File: config.mk
export PLATFORM = asap7
export DESIGN_NAME = mod_updown_counter
export DESIGN_NICKNAME = d
export VERILOG_FILES = /design/src/rtl/mod_updown_counter.sv
export SDC_FILE = /design/constraint.sdc
export NUM_CORES = 1
export LEC_CHECK = 0
export ABC_AREA = 1
export BUFFER_PORTS_ARGS = -buffer_cell BUFx2_ASAP7_75t_R
export CORE_AREA = 1.2 1.2 8.1 8.3
export CORNER = BC
export DETAILED_ROUTE_END_ITERATION = 16
export DIE_AREA = 0 0 9.3 9.5
export PLACE_DENSITY = 0.66
export SLEW_MARGIN = 25
export SYNTH_ARGS = -nofsm -noshare
export SYNTH_HDL_FRONTEND = slang
export SYNTH_SLANG_ARGS = --single-unit
File: constraint.sdc
# times in ps, capacitances in fF
create_clock -name clk -period 245 [get_ports clk]
set_input_delay 36.75 -clock clk [delete_from_list [all_inputs] [get_ports clk]]
set_output_delay 36.75 -clock clk [all_outputs]
set_load 2 [all_outputs]
File: src/rtl/mod_updown_counter.sv
// -----------------------------------------------------------------------------
// mod_updown_counter
//
// Loadable up/down counter over the range 0..max_val. It either wraps or holds
// at the range bounds, and it gives a one-cycle terminal-count pulse after each
// step that hits a bound.
//
// Parameters
//   WIDTH     counter width in bits (2..32)
//   SATURATE  0: wrap at the bounds, 1: hold at the bounds
//   RST_VAL   value of out while rst is high and after reset is released
//
// Ports
//   clk       rising-edge clock
//   rst       asynchronous active-high reset
//   en        count enable; one step per clock while high
//   up        direction: 1 counts up, 0 counts down
//   load      synchronous load strobe; wins over en
//   load_val  value to load; clipped to max_val
//   max_val   inclusive upper bound; may change on any cycle
//   out       registered count value
//   tc        registered terminal-count pulse; high in the cycle after a
//             boundary step
//   zero      combinational flag; high when out == 0
// -----------------------------------------------------------------------------
module mod_updown_counter #(
   parameter int unsigned       WIDTH    = 7,
   parameter int unsigned       SATURATE = 0,
   parameter logic [WIDTH-1:0]  RST_VAL  = '0
) (
   input  logic             clk,
   input  logic             rst,
   input  logic             en,
   input  logic             up,
   input  logic             load,
   input  logic [WIDTH-1:0] load_val,
   input  logic [WIDTH-1:0] max_val,
   output logic [WIDTH-1:0] out,
   output logic             tc,
   output logic             zero
);

   // Kind of update taken at the next edge. Decoding this first keeps the
   // priority (load over en) and the bound cases apart from the arithmetic.
   typedef enum logic [2:0] {
      ST_HOLD,        // no load, no enable
      ST_LOAD,        // load_val, clipped to max_val
      ST_UP,          // out < max_val: increment
      ST_UP_BOUND,    // out >= max_val: wrap to 0 or hold at max_val
      ST_DOWN,        // 0 < out <= max_val: decrement
      ST_DOWN_BOUND,  // out == 0: wrap to max_val or hold at 0
      ST_DOWN_CLIP    // out > max_val after max_val shrank: pull to max_val
   } step_e;

   step_e            step;
   logic             at_top;
   logic             at_bottom;
   logic             above_max;
   logic [WIDTH-1:0] load_clip;
   logic [WIDTH-1:0] out_next;
   logic             tc_next;

   // Compare against the live max_val, so a new bound applies at the very
   // next edge.
   assign at_top    = (out >= max_val);
   assign at_bottom = (out == '0);
   assign above_max = (out >  max_val);
   assign load_clip = (load_val <= max_val) ? load_val : max_val;

   // NOTE: every signal written in an always_comb gets a default first, so no
   // path through the block leaves it unassigned and no latch is inferred.
   always_comb begin
      step = ST_HOLD;
      if (load) begin
         step = ST_LOAD;
      end else if (en) begin
         if (up) begin
            step = at_top ? ST_UP_BOUND : ST_UP;
         end else if (at_bottom) begin
            step = ST_DOWN_BOUND;
         end else if (above_max) begin
            step = ST_DOWN_CLIP;
         end else begin
            step = ST_DOWN;
         end
      end
   end

   // Next count and terminal-count pulse. Only the two boundary steps raise
   // tc; they do so in both wrap and saturate modes.
   always_comb begin
      out_next = out;
      tc_next  = 1'b0;
      case (step)
         ST_LOAD: begin
            out_next = load_clip;
         end
         ST_UP: begin
            out_next = out + WIDTH'(1);
         end
         ST_UP_BOUND: begin
            out_next = (SATURATE != 0) ? max_val : '0;
            tc_next  = 1'b1;
         end
         ST_DOWN: begin
            out_next = out - WIDTH'(1);
         end
         ST_DOWN_BOUND: begin
            out_next = (SATURATE != 0) ? '0 : max_val;
            tc_next  = 1'b1;
         end
         ST_DOWN_CLIP: begin
            out_next = max_val;
         end
         default: begin
            out_next = out;
         end
      endcase
   end

   // NOTE: state registers use non-blocking assignments, so every register
   // samples the values from before the edge, whatever order the blocks run in.
   // Reset is asynchronous: out and tc clear as soon as rst rises, and any
   // pending tc is dropped.
   always_ff @(posedge clk or posedge rst) begin
      if (rst) begin
         out <= RST_VAL;
         tc  <= 1'b0;
      end else begin
         out <= out_next;
         tc  <= tc_next;
      end
   end

   assign zero = (out == '0);

endmodule

==> results of run 1 <==
## metrics by stage
step	setup TNS, ps	setup slack [ps]	utilization [%]
final	-37.2	-10.7	53.0
after global routing	-78.6	-19.1	53.0
after CTS	-31.2	-9.46	52.7
after detailed placement	-29.1	-9.30	51.8
after global placement	-19.5	-6.39	51.8
after floorplan	-32.8	-16.3	-
## cell usage in the layout (no fill, tap or decap), types with 4 or more instances in the layout
cell type,instances
XOR2x1_ASAP7_75t_R,4
OA21x2_ASAP7_75t_R,14
INVx1_ASAP7_75t_R,22
AO21x1_ASAP7_75t_R,13
NAND2x1_ASAP7_75t_R,13
BUFx2_ASAP7_75t_R,30
XOR2x2_ASAP7_75t_R,7
OA22x2_ASAP7_75t_R,4
NOR2x1_ASAP7_75t_R,19
TIEHIx1_ASAP7_75t_R,8
BUFx3_ASAP7_75t_R,23
DFFASRHQNx1_ASAP7_75t_R,8
NAND2x2_ASAP7_75t_R,4
AND2x2_ASAP7_75t_R,6
AOI21x1_ASAP7_75t_R,11
OAI21x1_ASAP7_75t_R,14
## worst register-to-register path: cells and delay by family (launching register included)
| kind | cells | stage delay [ps] |
|---|---|---|
| and+or+nand+nor | 3 | 29 |
| buffers and inverters | 1 | 22 |
| xor gates and xnor gates | 2 | 59 |
| DFF | 1 | 50 |
| AOI/OAI and AO/OA | 6 | 83 |
## kinds of logic after synthesis
family	share of synthesized area [%]
xor gates and xnor gates	9.37
other	0.225
DFF	15.6
buffers and inverters	11.7
and+or+nand+nor	27.4
AOI/OAI and AO/OA	34.7
adders and majority gates	1.05
## timing repair
item                                    4_1_cts  5_1_grt
pin swaps                                     1        0
endpoints found under the setup margin        5        5
setup buffers                                 2        2
endpoints found under the hold margin         0        0
## path summary, 6_finish.rpt
check | start | end | depth (start not counted)
hold / removal | rst | out[2]$_DFFE_PP0P_ | 2
setup / recovery | out[5]$_DFFE_PP0P_ | out[5]$_DFFE_PP0P_ | 12
max in group asynchronous | rst | out[6]$_DFFE_PP0P_ | 2
hold reg to reg | out[1]$_DFFE_PP0P_ | out[1]$_DFFE_PP0P_ | 3
setup reg to reg | out[5]$_DFFE_PP0P_ | out[5]$_DFFE_PP0P_ | 12
min in group clk | load | tc$_DFF_PP0_ | 3
## flip-flops by register name (all words and copies together), names as in the netlist
name  cells
out       7
tc        1
## area by class of cell
cell class	count	area, um2
well taps	50	1.46
fillers	289	21.7
inverters	26	1.27
repair buffers	51	4.13
tie cells	8	0.350
clock buffers	3	0.219
multi-input cells	128	14.1
flip-flops and latches	8	3.03
## cells in the mapped netlist (6+ instances only)
cell | instances | area, um2
INVx1_ASAP7_75t_R | 22 | 0.962
AOI21x1_ASAP7_75t_R | 11 | 1.28
NAND2x1_ASAP7_75t_R | 13 | 1.14
XOR2x2_ASAP7_75t_R | 7 | 1.12
NOR2x1_ASAP7_75t_R | 19 | 1.66
OAI21x1_ASAP7_75t_R | 14 | 1.63
OA21x2_ASAP7_75t_R | 14 | 1.43
AO21x1_ASAP7_75t_R | 13 | 1.14
DFFASRHQNx1_ASAP7_75t_R | 8 | 3.03
AND2x2_ASAP7_75t_R | 6 | 0.525
## layer usage
metal	wire length, um	vias to the layer above	share of wire (%)
M1	-	652	-
M2	170	883	42
M3	199	62	49
M4	25	19	6.1
M5	11	0	2.7
M6	0	0	0
M7	0	-	0
## power by group
part / switching [uW] / internal, uW / total, uW
Sequential: 11.4 / 51.2 / 62.6
Clock: 16.2 / 16.4 / 32.6
Combinational: 116 / 109 / 225
==> run_summary.xml, run 1 <==
<?xml version="1.0" encoding="UTF-8"?>
<metrics>
  <group name="layout">
    <metric name="num_antenna_cells" unit="">0</metric>
    <metric name="final-instance-count-excl-fill" unit="">274</metric>
    <metric name="drive_gt1_share" unit="%">43.8</metric>
    <metric name="area_delta_synth_final" unit="%">26.2</metric>
    <metric name="layout.cell_area.non_filler" unit="um2">24.6</metric>
    <metric name="finalNetCount" unit="">246</metric>
  </group>
  <group name="sta">
    <metric name="finalClockSkew" unit="ps">1.26</metric>
    <metric name="rsz0062_at_grt" unit="">yes</metric>
    <metric name="timing.final.crit_share" unit="%">104</metric>
    <metric name="timing_hold_violations_final" unit="">0</metric>
    <metric name="finalWorstPathRequiredPeriod" unit="ps">256</metric>
    <metric name="worst_slew_pin_slew" unit="ps">52.1</metric>
    <metric name="slew_headroom" unit="%">83.7</metric>
    <metric name="setup_slack" unit="ps">-10.7</metric>
    <metric name="finalSetupViolCount" unit="">5</metric>
    <metric name="drv_slew" unit="">0</metric>
    <metric name="achievable-frequency" unit="MHz">3910</metric>
    <metric name="hold_slack" unit="ps">18.8</metric>
  </group>
  <group name="clock_network">
    <metric name="cts-hold-fix-buffers" unit="">0</metric>
    <metric name="cts.sinks" unit="">8</metric>
    <metric name="cts-resized-gates" unit="">0</metric>
    <metric name="cts_tree" unit="">done</metric>
    <metric name="clk-insertion-delay-late" unit="ps">28</metric>
    <metric name="total_clock_buffers_created_by_cts" unit="">3</metric>
    <metric name="ctsHtreeMaxLevel" unit="">1</metric>
    <metric name="cts_max_path_buffers" unit="">2</metric>
    <metric name="cts.clk_slew.worst_paths" unit="ps">11</metric>
    <metric name="root_buffer" unit="">BUFx2_ASAP7_75t_R</metric>
  </group>
  <group name="floorplan">
    <metric name="floorplan.initialDensity" unit="%">42.0</metric>
    <metric name="die_area" unit="um2">88.4</metric>
    <metric name="die-height" unit="um">9.50</metric>
    <metric name="num_rows" unit="">25</metric>
    <metric name="core-area" unit="um2">46.3</metric>
    <metric name="pin_count" unit="">28</metric>
    <metric name="horizontal_die_dimension" unit="um">9.30</metric>
  </group>
  <group name="routing">
    <metric name="via_per_inst" unit="">5.90</metric>
    <metric name="drt.antenna.violating_nets" unit="">0</metric>
    <metric name="pre_antenna_drt_iters" unit="">2</metric>
    <metric name="drtIter0Drc" unit="">17</metric>
    <metric name="drt_drc_violations_left" unit="">0</metric>
    <metric name="dr_vias" unit="">1616</metric>
    <metric name="routedWlPerCell" unit="um">1.49</metric>
    <metric name="totalWireLength" unit="um">407</metric>
  </group>
  <group name="global_routing">
    <metric name="grt_start_max_net_pins" unit="">15</metric>
    <metric name="grt-busiest-layer" unit="">M2</metric>
    <metric name="globalRouteOverflowTotal" unit="">0</metric>
    <metric name="global_route.usage.m2" unit="%">14.0</metric>
    <metric name="grt_pass1_wl" unit="um">697</metric>
    <metric name="globalRouteTotalUtil" unit="%">6.05</metric>
    <metric name="global_route_m4_usage" unit="%">1.96</metric>
    <metric name="vias_in_the_first_global_route" unit="">1539</metric>
    <metric name="global_route.usage.m3" unit="%">11.9</metric>
  </group>
  <group name="worst_setup_path">
    <metric name="rrSetupSlack" unit="ps">-11</metric>
    <metric name="cp.arrival" unit="ps">271</metric>
    <metric name="critical_path.max_fanout" unit="">9</metric>
    <metric name="max_incr_delay_on_cp" unit="ps">50</metric>
    <metric name="critical-path-slowest-cell" unit="">DFFASRHQNx1_ASAP7_75t_R</metric>
    <metric name="timing.critical_path.from_type" unit="">flop</metric>
    <metric name="crit_required" unit="ps">260</metric>
    <metric name="critPathTopFamily" unit="">compound AO/OA/AOI/OAI gates</metric>
    <metric name="critical_path.cell_chain" unit="">XOR2x2 -&gt; NAND2x2 -&gt; OAI21x1 -&gt; AOI211x1 -&gt; OAI21x1 -&gt; BUFx6f -&gt; XOR2x2 -&gt; NOR2x1 -&gt; AO21x1 -&gt; AOI21x1 -&gt; NAND2x1 -&gt; AOI21x1</metric>
    <metric name="setup.worst_path.class" unit="">reg2reg</metric>
    <metric name="path_buf_inv" unit="">1</metric>
    <metric name="setup.worst_path.end_class" unit="">flop</metric>
  </group>
  <group name="synthesis">
    <metric name="synth_seq_area_share" unit="%">15.6</metric>
    <metric name="ys_seq_elements" unit="">8</metric>
    <metric name="syn-instance-count" unit="">170</metric>
    <metric name="syn_area_per_cell" unit="um2">0.114</metric>
    <metric name="yosysUniqueCellTypes" unit="">34</metric>
    <metric name="postSynth.asyncResetShare" unit="%">100</metric>
    <metric name="synth_area" unit="um2">19.5</metric>
    <metric name="yosys_warnings" unit="">1</metric>
    <metric name="synth_flop_cell" unit="">DFFASRHQNx1_ASAP7_75t_R</metric>
  </group>
  <group name="outcome">
    <metric name="failed_checks" unit="">negative setup slack</metric>
    <metric name="outcome" unit="">finished, violations left</metric>
  </group>
  <group name="power_and_ir_drop">
    <metric name="power.density" unit="nW/um2">13000</metric>
    <metric name="vdd_drop_max" unit="mV">2.35</metric>
    <metric name="p_leak" unit="uW">0.0140</metric>
    <metric name="totalPowerFinal" unit="uW">320</metric>
  </group>
  <group name="placement">
    <metric name="dp.final_hpwl" unit="um">352</metric>
    <metric name="place.port_buffers" unit="">27</metric>
    <metric name="globalplace.congestion" unit="">0.503</metric>
    <metric name="post_dp_cell_area" unit="um2">24.0</metric>
    <metric name="placedCellCount" unit="">267</metric>
  </group>
  <group name="flow_run">
    <metric name="drv_cap" unit="">0</metric>
  </group>
  <group name="worst_hold_path">
    <metric name="hp_class" unit="">in2async</metric>
  </group>
</metrics>
Power figures use the tool's default switching activity.
==> run 2, diff against run 1 <==
PLACE_DENSITY = 0.62   (was 0.66)
==> run 2 against run 1 <==
The flow still finishes with violations (negative setup slack). Clock power is 5% higher. Die area stayed put. Global-route usage is 0.25 points higher. Final area is 0.71% higher. Combinational power is 2% higher. Wire length is 4.7% higher. Worst setup slack worse by 1.2 ps. Cell count is 0.73% higher. Fmax is 0.45% lower. Sequential power is 1% lower. First-iteration DRC count is 71% higher. Non-clock buffer count is 2 higher. Critical path type unchanged. Critical endpoint unchanged.
==> run_summary.xml, run 2 (synthesized netlist as in run 1, its figures left out) <==
<?xml version="1.0" encoding="UTF-8"?>
<metrics>
  <group name="sta">
    <metric name="finalWorstPathRequiredPeriod" unit="ps">257</metric>
    <metric name="rsz0062_at_grt" unit="">yes</metric>
    <metric name="drv_slew" unit="">0</metric>
    <metric name="timing_hold_violations_final" unit="">0</metric>
    <metric name="worst_slew_pin_slew" unit="ps">55.6</metric>
    <metric name="setup_tns" unit="ps">-43.4</metric>
    <metric name="finalSetupViolCount" unit="">5</metric>
    <metric name="achievable-frequency" unit="MHz">3890</metric>
    <metric name="setup_slack" unit="ps">-11.8</metric>
    <metric name="timing.final.crit_share" unit="%">105</metric>
    <metric name="slew_headroom" unit="%">82.6</metric>
    <metric name="finalClockSkew" unit="ps">1.74</metric>
  </group>
  <group name="layout">
    <metric name="layout.cells.most_common" unit="">BUFx2_ASAP7_75t_R</metric>
    <metric name="final_cell_mix" unit="">30 x BUFx2_ASAP7_75t_R, 25 x BUFx3_ASAP7_75t_R, 22 x INVx1_ASAP7_75t_R</metric>
    <metric name="area_delta_synth_final" unit="%">27.1</metric>
    <metric name="fill_cells" unit="">280</metric>
    <metric name="final-instance-count-excl-fill" unit="">276</metric>
    <metric name="largest_register_ffs" unit="">7</metric>
    <metric name="largest_registers" unit="">out (7), tc (1)</metric>
    <metric name="finalNetCount" unit="">248</metric>
    <metric name="drive_gt1_share" unit="%">44.2</metric>
    <metric name="largest_register" unit="">out</metric>
    <metric name="layout.cell_area.non_filler" unit="um2">24.7</metric>
    <metric name="num_antenna_cells" unit="">0</metric>
    <metric name="final_core_utilization" unit="%">53.4</metric>
  </group>
  <group name="clock_network">
    <metric name="cts_max_path_buffers" unit="">2</metric>
    <metric name="total_clock_buffers_created_by_cts" unit="">3</metric>
    <metric name="cts.sinks" unit="">8</metric>
    <metric name="cts-resized-gates" unit="">0</metric>
    <metric name="cts_tree" unit="">done</metric>
    <metric name="ctsHtreeMaxLevel" unit="">1</metric>
    <metric name="root_buffer" unit="">BUFx2_ASAP7_75t_R</metric>
    <metric name="clk-insertion-delay-late" unit="ps">28</metric>
    <metric name="cts.clk_slew.worst_paths" unit="ps">12</metric>
  </group>
  <group name="worst_setup_path">
    <metric name="timing.critical_path.from_type" unit="">flop</metric>
    <metric name="crit_required" unit="ps">261</metric>
    <metric name="setup.worst_path.class" unit="">reg2reg</metric>
    <metric name="cp.arrival" unit="ps">273</metric>
    <metric name="setup.worst_path.end_class" unit="">flop</metric>
    <metric name="critical_path.max_fanout" unit="">8</metric>
    <metric name="timing.rr.start" unit="">out[5]$_DFFE_PP0P_</metric>
    <metric name="reg2regPathDepth" unit="">12</metric>
    <metric name="critPathLaunch" unit="">out[5]$_DFFE_PP0P_</metric>
    <metric name="endpoint" unit="">out[5]$_DFFE_PP0P_</metric>
    <metric name="rrSetupSlack" unit="ps">-12</metric>
    <metric name="reg_to_reg_end" unit="">out[5]$_DFFE_PP0P_</metric>
  </group>
  <group name="power_and_ir_drop">
    <metric name="power.density" unit="nW/um2">13100</metric>
    <metric name="vdd_drop_max" unit="mV">2.51</metric>
    <metric name="p_leak" unit="uW">0.0140</metric>
  </group>
  <group name="placement">
    <metric name="post_dp_cell_area" unit="um2">24.2</metric>
    <metric name="place.port_buffers" unit="">27</metric>
    <metric name="globalplace.congestion" unit="">0.508</metric>
    <metric name="dp.final_hpwl" unit="um">378</metric>
    <metric name="place_ws" unit="ps">-9.13</metric>
    <metric name="placedCellCount" unit="">270</metric>
  </group>
  <group name="floorplan">
    <metric name="horizontal_die_dimension" unit="um">9.30</metric>
    <metric name="pin_count" unit="">28</metric>
    <metric name="num_rows" unit="">25</metric>
    <metric name="core-area" unit="um2">46.3</metric>
    <metric name="floorplan.initialDensity" unit="%">42.0</metric>
    <metric name="die_area" unit="um2">88.4</metric>
    <metric name="die-height" unit="um">9.50</metric>
  </group>
  <group name="global_routing">
    <metric name="globalRouteOverflowTotal" unit="">0</metric>
    <metric name="grt_start_max_net_pins" unit="">15</metric>
    <metric name="vias_in_the_first_global_route" unit="">1624</metric>
    <metric name="globalRouteTotalUtil" unit="%">6.31</metric>
    <metric name="grt_pass1_wl" unit="um">722</metric>
  </group>
  <group name="routing">
    <metric name="drt_drc_violations_left" unit="">0</metric>
    <metric name="pre_antenna_drt_iters" unit="">2</metric>
    <metric name="via_per_inst" unit="">5.83</metric>
    <metric name="dr_vias" unit="">1609</metric>
    <metric name="routedWlPerCell" unit="um">1.54</metric>
    <metric name="drt.antenna.violating_nets" unit="">0</metric>
    <metric name="drtIter0Drc" unit="">29</metric>
    <metric name="m4WireLength" unit="um">28</metric>
    <metric name="m3RoutedLength" unit="um">219</metric>
    <metric name="wirelength_m2" unit="um">164</metric>
    <metric name="totalWireLength" unit="um">426</metric>
  </group>
  <group name="worst_hold_path">
    <metric name="hp_class" unit="">in2async</metric>
  </group>
  <group name="flow_run">
    <metric name="drv_cap" unit="">0</metric>
  </group>
  <group name="outcome">
    <metric name="failed_checks" unit="">negative setup slack</metric>
    <metric name="outcome" unit="">finished, violations left</metric>
  </group>
</metrics>
## run 2: cell types whose count changed in the layout (fill, tap and decap cells not counted), sizes merged
cell / change
BUF: +2
## run 2: area by class of cell
type / count / area, um2 / area share [%]
multi-input combinational: 128 / 14.1 / 57.0
sequential: 8 / 3.03 / 12.3
tie: 8 / 0.350 / 1.42
tap: 50 / 1.46 / 5.90
clock buffer: 3 / 0.219 / 0.884
inverter: 26 / 1.27 / 5.13
timing repair buffer: 53 / 4.30 / 17.4
## run 2: how the worst min path moves through the flow
stage	slack, ps	endpoint	cells after the start
5_1_grt	19	out[2]$_DFFE_PP0P_	2
2_1_floorplan	34	out[0]$_DFFE_PP0P_	1
6_report	19	out[1]$_DFFE_PP0P_	2
3_3_place_gp	48	out[2]$_DFFE_PP0P_	2
4_1_cts	19	out[1]$_DFFE_PP0P_	2
3_5_place_dp	48	out[1]$_DFFE_PP0P_	2
## run 2: critical path, stage by stage, from the launching register on
cell and delay [ps]:
DFFASRHQNx1_ASAP7_75t_R 48, BUFx3_ASAP7_75t_R 17, AND4x1_ASAP7_75t_R 28, AO21x1_ASAP7_75t_R 16
NAND2x1_ASAP7_75t_R 10, OAI21x1_ASAP7_75t_R 17, BUFx3_ASAP7_75t_R 23, XOR2x2_ASAP7_75t_R 27
NOR2x1_ASAP7_75t_R 10, AO21x1_ASAP7_75t_R 20, AOI21x1_ASAP7_75t_R 11, NAND2x1_ASAP7_75t_R 8
AOI21x1_ASAP7_75t_R 8
## run 2: where the power goes
part	internal (uW)	switching, uW	leakage [uW]
clock network	16.4	17.7	0.000130
logic	111	117	0.0129
registers	51.2	10.7	0.000940
total	179	146	0.0140
## run 2: what timing repair did
item / CTS / global route
hold buffers: 0 / 0
pin swaps: 0 / 1
gates cloned: 0 / 0
setup buffers: 2 / 1
setup endpoints to repair: 5 / 5
## run 2: stage by stage
| stage | power [uW] | hold WS [ps] |
|---|---|---|
| after floorplan | 238 | 34.0 |
| after global placement | 286 | 47.9 |
| after detailed placement | 289 | 47.8 |
| after CTS | 325 | 18.8 |
| after global routing | 339 | 18.8 |
| final | 325 | 18.7 |
## run 2: layer usage
metal	part of all wire [%]	GRT usage [%]	vias to the layer above
M1	-	-	656
M2	38	13.6	870
M3	51	13.6	69
M4	6.6	1.60	14
M5	3.1	1.41	0
M6	0	0	0
M7	0	0	-
==> run 3, diff against run 2 <==
BUFFER_PORTS_ARGS = -buffer_cell BUFx3_ASAP7_75t_R   (was -buffer_cell BUFx2_ASAP7_75t_R)
==> run 3 against run 2 <==
The run still ends with negative setup slack unresolved. Wire length rose by 0.47%. First-iteration DRC count fell by 83%. Sequential power rose by 0.8%. Via count rose by 0.56%.
==> run_summary.xml, run 3 (synthesized netlist as in run 1, its figures left out) <==
<?xml version="1.0" encoding="UTF-8"?>
<metrics>
  <group name="floorplan">
    <metric name="floorplan.initialDensity" unit="%">42.0</metric>
    <metric name="num_rows" unit="">25</metric>
    <metric name="horizontal_die_dimension" unit="um">9.30</metric>
    <metric name="core-area" unit="um2">46.3</metric>
    <metric name="die-height" unit="um">9.50</metric>
    <metric name="pin_count" unit="">28</metric>
    <metric name="die_area" unit="um2">88.4</metric>
  </group>
  <group name="layout">
    <metric name="area_delta_synth_final" unit="%">26.5</metric>
    <metric name="largest_registers" unit="">out (7), tc (1)</metric>
    <metric name="drive_gt1_share" unit="%">42.7</metric>
    <metric name="finalNetCount" unit="">242</metric>
    <metric name="num_antenna_cells" unit="">0</metric>
    <metric name="largest_register_ffs" unit="">7</metric>
    <metric name="layout.cells.most_common" unit="">BUFx3_ASAP7_75t_R</metric>
    <metric name="largest_register" unit="">out</metric>
    <metric name="final_cell_mix" unit="">46 x BUFx3_ASAP7_75t_R, 22 x INVx1_ASAP7_75t_R, 19 x NOR2x1_ASAP7_75t_R</metric>
  </group>
  <group name="outcome">
    <metric name="failed_checks" unit="">negative setup slack</metric>
    <metric name="outcome" unit="">finished, violations left</metric>
  </group>
  <group name="sta">
    <metric name="drv_slew" unit="">0</metric>
    <metric name="timing_hold_violations_final" unit="">0</metric>
    <metric name="rsz0062_at_grt" unit="">yes</metric>
    <metric name="finalWorstPathRequiredPeriod" unit="ps">257</metric>
    <metric name="slew_headroom" unit="%">83.3</metric>
    <metric name="finalSetupViolCount" unit="">5</metric>
    <metric name="setup_slack" unit="ps">-11.7</metric>
    <metric name="timing.final.crit_share" unit="%">105</metric>
    <metric name="hold_slack" unit="ps">18.1</metric>
    <metric name="finalClockSkew" unit="ps">1.33</metric>
    <metric name="achievable-frequency" unit="MHz">3900</metric>
    <metric name="worst_slew_pin_slew" unit="ps">53.6</metric>
  </group>
  <group name="worst_setup_path">
    <metric name="cp.arrival" unit="ps">271</metric>
    <metric name="timing.critical_path.from_type" unit="">flop</metric>
    <metric name="critical_path.max_fanout" unit="">6</metric>
    <metric name="rrSetupSlack" unit="ps">-12</metric>
    <metric name="setup.worst_path.end_class" unit="">flop</metric>
    <metric name="crit_required" unit="ps">260</metric>
    <metric name="setup.worst_path.class" unit="">reg2reg</metric>
  </group>
  <group name="clock_network">
    <metric name="clk-insertion-delay-late" unit="ps">28</metric>
    <metric name="cts.clk_slew.worst_paths" unit="ps">12</metric>
    <metric name="cts.sinks" unit="">8</metric>
    <metric name="cts-hold-fix-buffers" unit="">0</metric>
    <metric name="total_clock_buffers_created_by_cts" unit="">3</metric>
    <metric name="root_buffer" unit="">BUFx2_ASAP7_75t_R</metric>
    <metric name="cts_tree" unit="">done</metric>
    <metric name="ctsHtreeMaxLevel" unit="">1</metric>
    <metric name="cts_max_path_buffers" unit="">2</metric>
  </group>
  <group name="global_routing">
    <metric name="grt-busiest-layer" unit="">M3</metric>
    <metric name="vias_in_the_first_global_route" unit="">1600</metric>
    <metric name="global_route_m4_usage" unit="%">2.10</metric>
    <metric name="global_route.usage.m3" unit="%">13.9</metric>
    <metric name="globalRouteTotalUtil" unit="%">6.35</metric>
    <metric name="grt_start_max_net_pins" unit="">15</metric>
    <metric name="globalRouteOverflowTotal" unit="">0</metric>
    <metric name="grt_pass1_wl" unit="um">725</metric>
    <metric name="global_route.usage.m2" unit="%">13.3</metric>
  </group>
  <group name="power_and_ir_drop">
    <metric name="totalPowerFinal" unit="uW">321</metric>
    <metric name="power.density" unit="nW/um2">13100</metric>
    <metric name="internal_power" unit="uW">178</metric>
    <metric name="seq_power_share" unit="%">19.4</metric>
    <metric name="power.share.switching" unit="%">44.7</metric>
    <metric name="pwr-share-clk" unit="%">10.4</metric>
    <metric name="net-switching-power" unit="uW">144</metric>
    <metric name="p_leak" unit="uW">0.0142</metric>
    <metric name="power.combinational.fraction" unit="%">70.2</metric>
    <metric name="vdd_drop_max" unit="mV">2.09</metric>
  </group>
  <group name="placement">
    <metric name="place.port_buffers" unit="">27</metric>
    <metric name="globalplace.congestion" unit="">0.513</metric>
    <metric name="dp.final_hpwl" unit="um">374</metric>
    <metric name="place_ws" unit="ps">-9.08</metric>
  </group>
  <group name="routing">
    <metric name="m3RoutedLength" unit="um">221</metric>
    <metric name="via_per_inst" unit="">5.99</metric>
    <metric name="drt.antenna.violating_nets" unit="">0</metric>
    <metric name="drt_drc_violations_left" unit="">0</metric>
    <metric name="drtIter0Drc" unit="">5</metric>
    <metric name="pre_antenna_drt_iters" unit="">2</metric>
    <metric name="wirelength_m2" unit="um">159</metric>
    <metric name="dr_vias" unit="">1618</metric>
    <metric name="totalWireLength" unit="um">428</metric>
    <metric name="routedWlPerCell" unit="um">1.59</metric>
    <metric name="m4WireLength" unit="um">36</metric>
  </group>
  <group name="worst_hold_path">
    <metric name="hp_class" unit="">in2async</metric>
  </group>
  <group name="flow_run">
    <metric name="drv_cap" unit="">0</metric>
  </group>
</metrics>
## run 3: cell types whose count changed in the layout (fill, tap and decap cells not counted)
| cell | delta |
|---|---|
| BUFx2_ASAP7_75t_R | -27 |
| BUFx3_ASAP7_75t_R | +21 |
## run 3: path summary, 6_finish.rpt
| check | from | end | depth (start not counted) |
|---|---|---|---|
| max in group asynchronous | rst | tc$_DFF_PP0_ | 2 |
| max | out[5]$_DFFE_PP0P_ | out[4]$_DFFE_PP0P_ | 13 |
| max reg2reg | out[5]$_DFFE_PP0P_ | out[4]$_DFFE_PP0P_ | 13 |
| min | rst | out[2]$_DFFE_PP0P_ | 2 |
| min reg2reg | out[1]$_DFFE_PP0P_ | out[1]$_DFFE_PP0P_ | 3 |
| min in group clk | up | tc$_DFF_PP0_ | 4 |
## run 3: worst max-delay path, stage by stage (launching register included)
cell,delay (ps)
DFFASRHQNx1_ASAP7_75t_R,47
BUFx3_ASAP7_75t_R,17
AND4x1_ASAP7_75t_R,27
AO21x1_ASAP7_75t_R,16
NAND2x1_ASAP7_75t_R,10
OAI21x1_ASAP7_75t_R,20
BUFx6f_ASAP7_75t_R,20
INVx5_ASAP7_75t_R,6
NAND2x2_ASAP7_75t_R,8
AOI21x1_ASAP7_75t_R,15
NAND2x1_ASAP7_75t_R,16
AND3x1_ASAP7_75t_R,21
OAI21x1_ASAP7_75t_R,8
AOI21x1_ASAP7_75t_R,9
## run 3: metal layers
layer	part of all wire, %	vias to the layer above
M6	0	0
M7	0	-
M2	37	878
M1	-	644
M5	2.3	0
M3	52	82
M4	8.4	14
## run 3: layout make-up
cell class                      instances  area [um2]
Tie cell                                8       0.350
Inverter                               26        1.27
Multi-Input combinational cell        128        14.1
Tap cell                               50        1.46
Clock buffer                            3       0.219
Sequential cell                         8        3.03
Timing Repair Buffer                   47        4.17
Fill cell                             271        21.7
## run 3: power by group through the flow
stage,Sequential [uW],Clock (uW),Combinational [uW]
after global placement,63.1,0,220
after global routing,63.0,35.7,237
after floorplan,58.5,0,179
final,62.3,33.5,226
after CTS,62.5,34.2,224
after detailed placement,63.3,0,223
## run 3: what timing repair did
item,4_1_cts,5_1_grt
cloned,1,0
setup endpoints to repair,5,5
resized for setup,1,0
pin swaps,3,3
setup buffers,0,2
## run 3: stage by stage
stage / cells / util, % / area [um2] / setup TNS (ps)
final: 270 / 53.1 / 24.6 / -39.6
after global routing: 270 / 53.1 / 24.6 / -79.3
after CTS: 268 / 52.8 / 24.4 / -30.4
after detailed placement: 264 / 52.1 / 24.1 / -29.4
after global placement: 264 / 52.1 / 24.1 / -15.2
after floorplan: 177 / - / 19.8 / -32.8
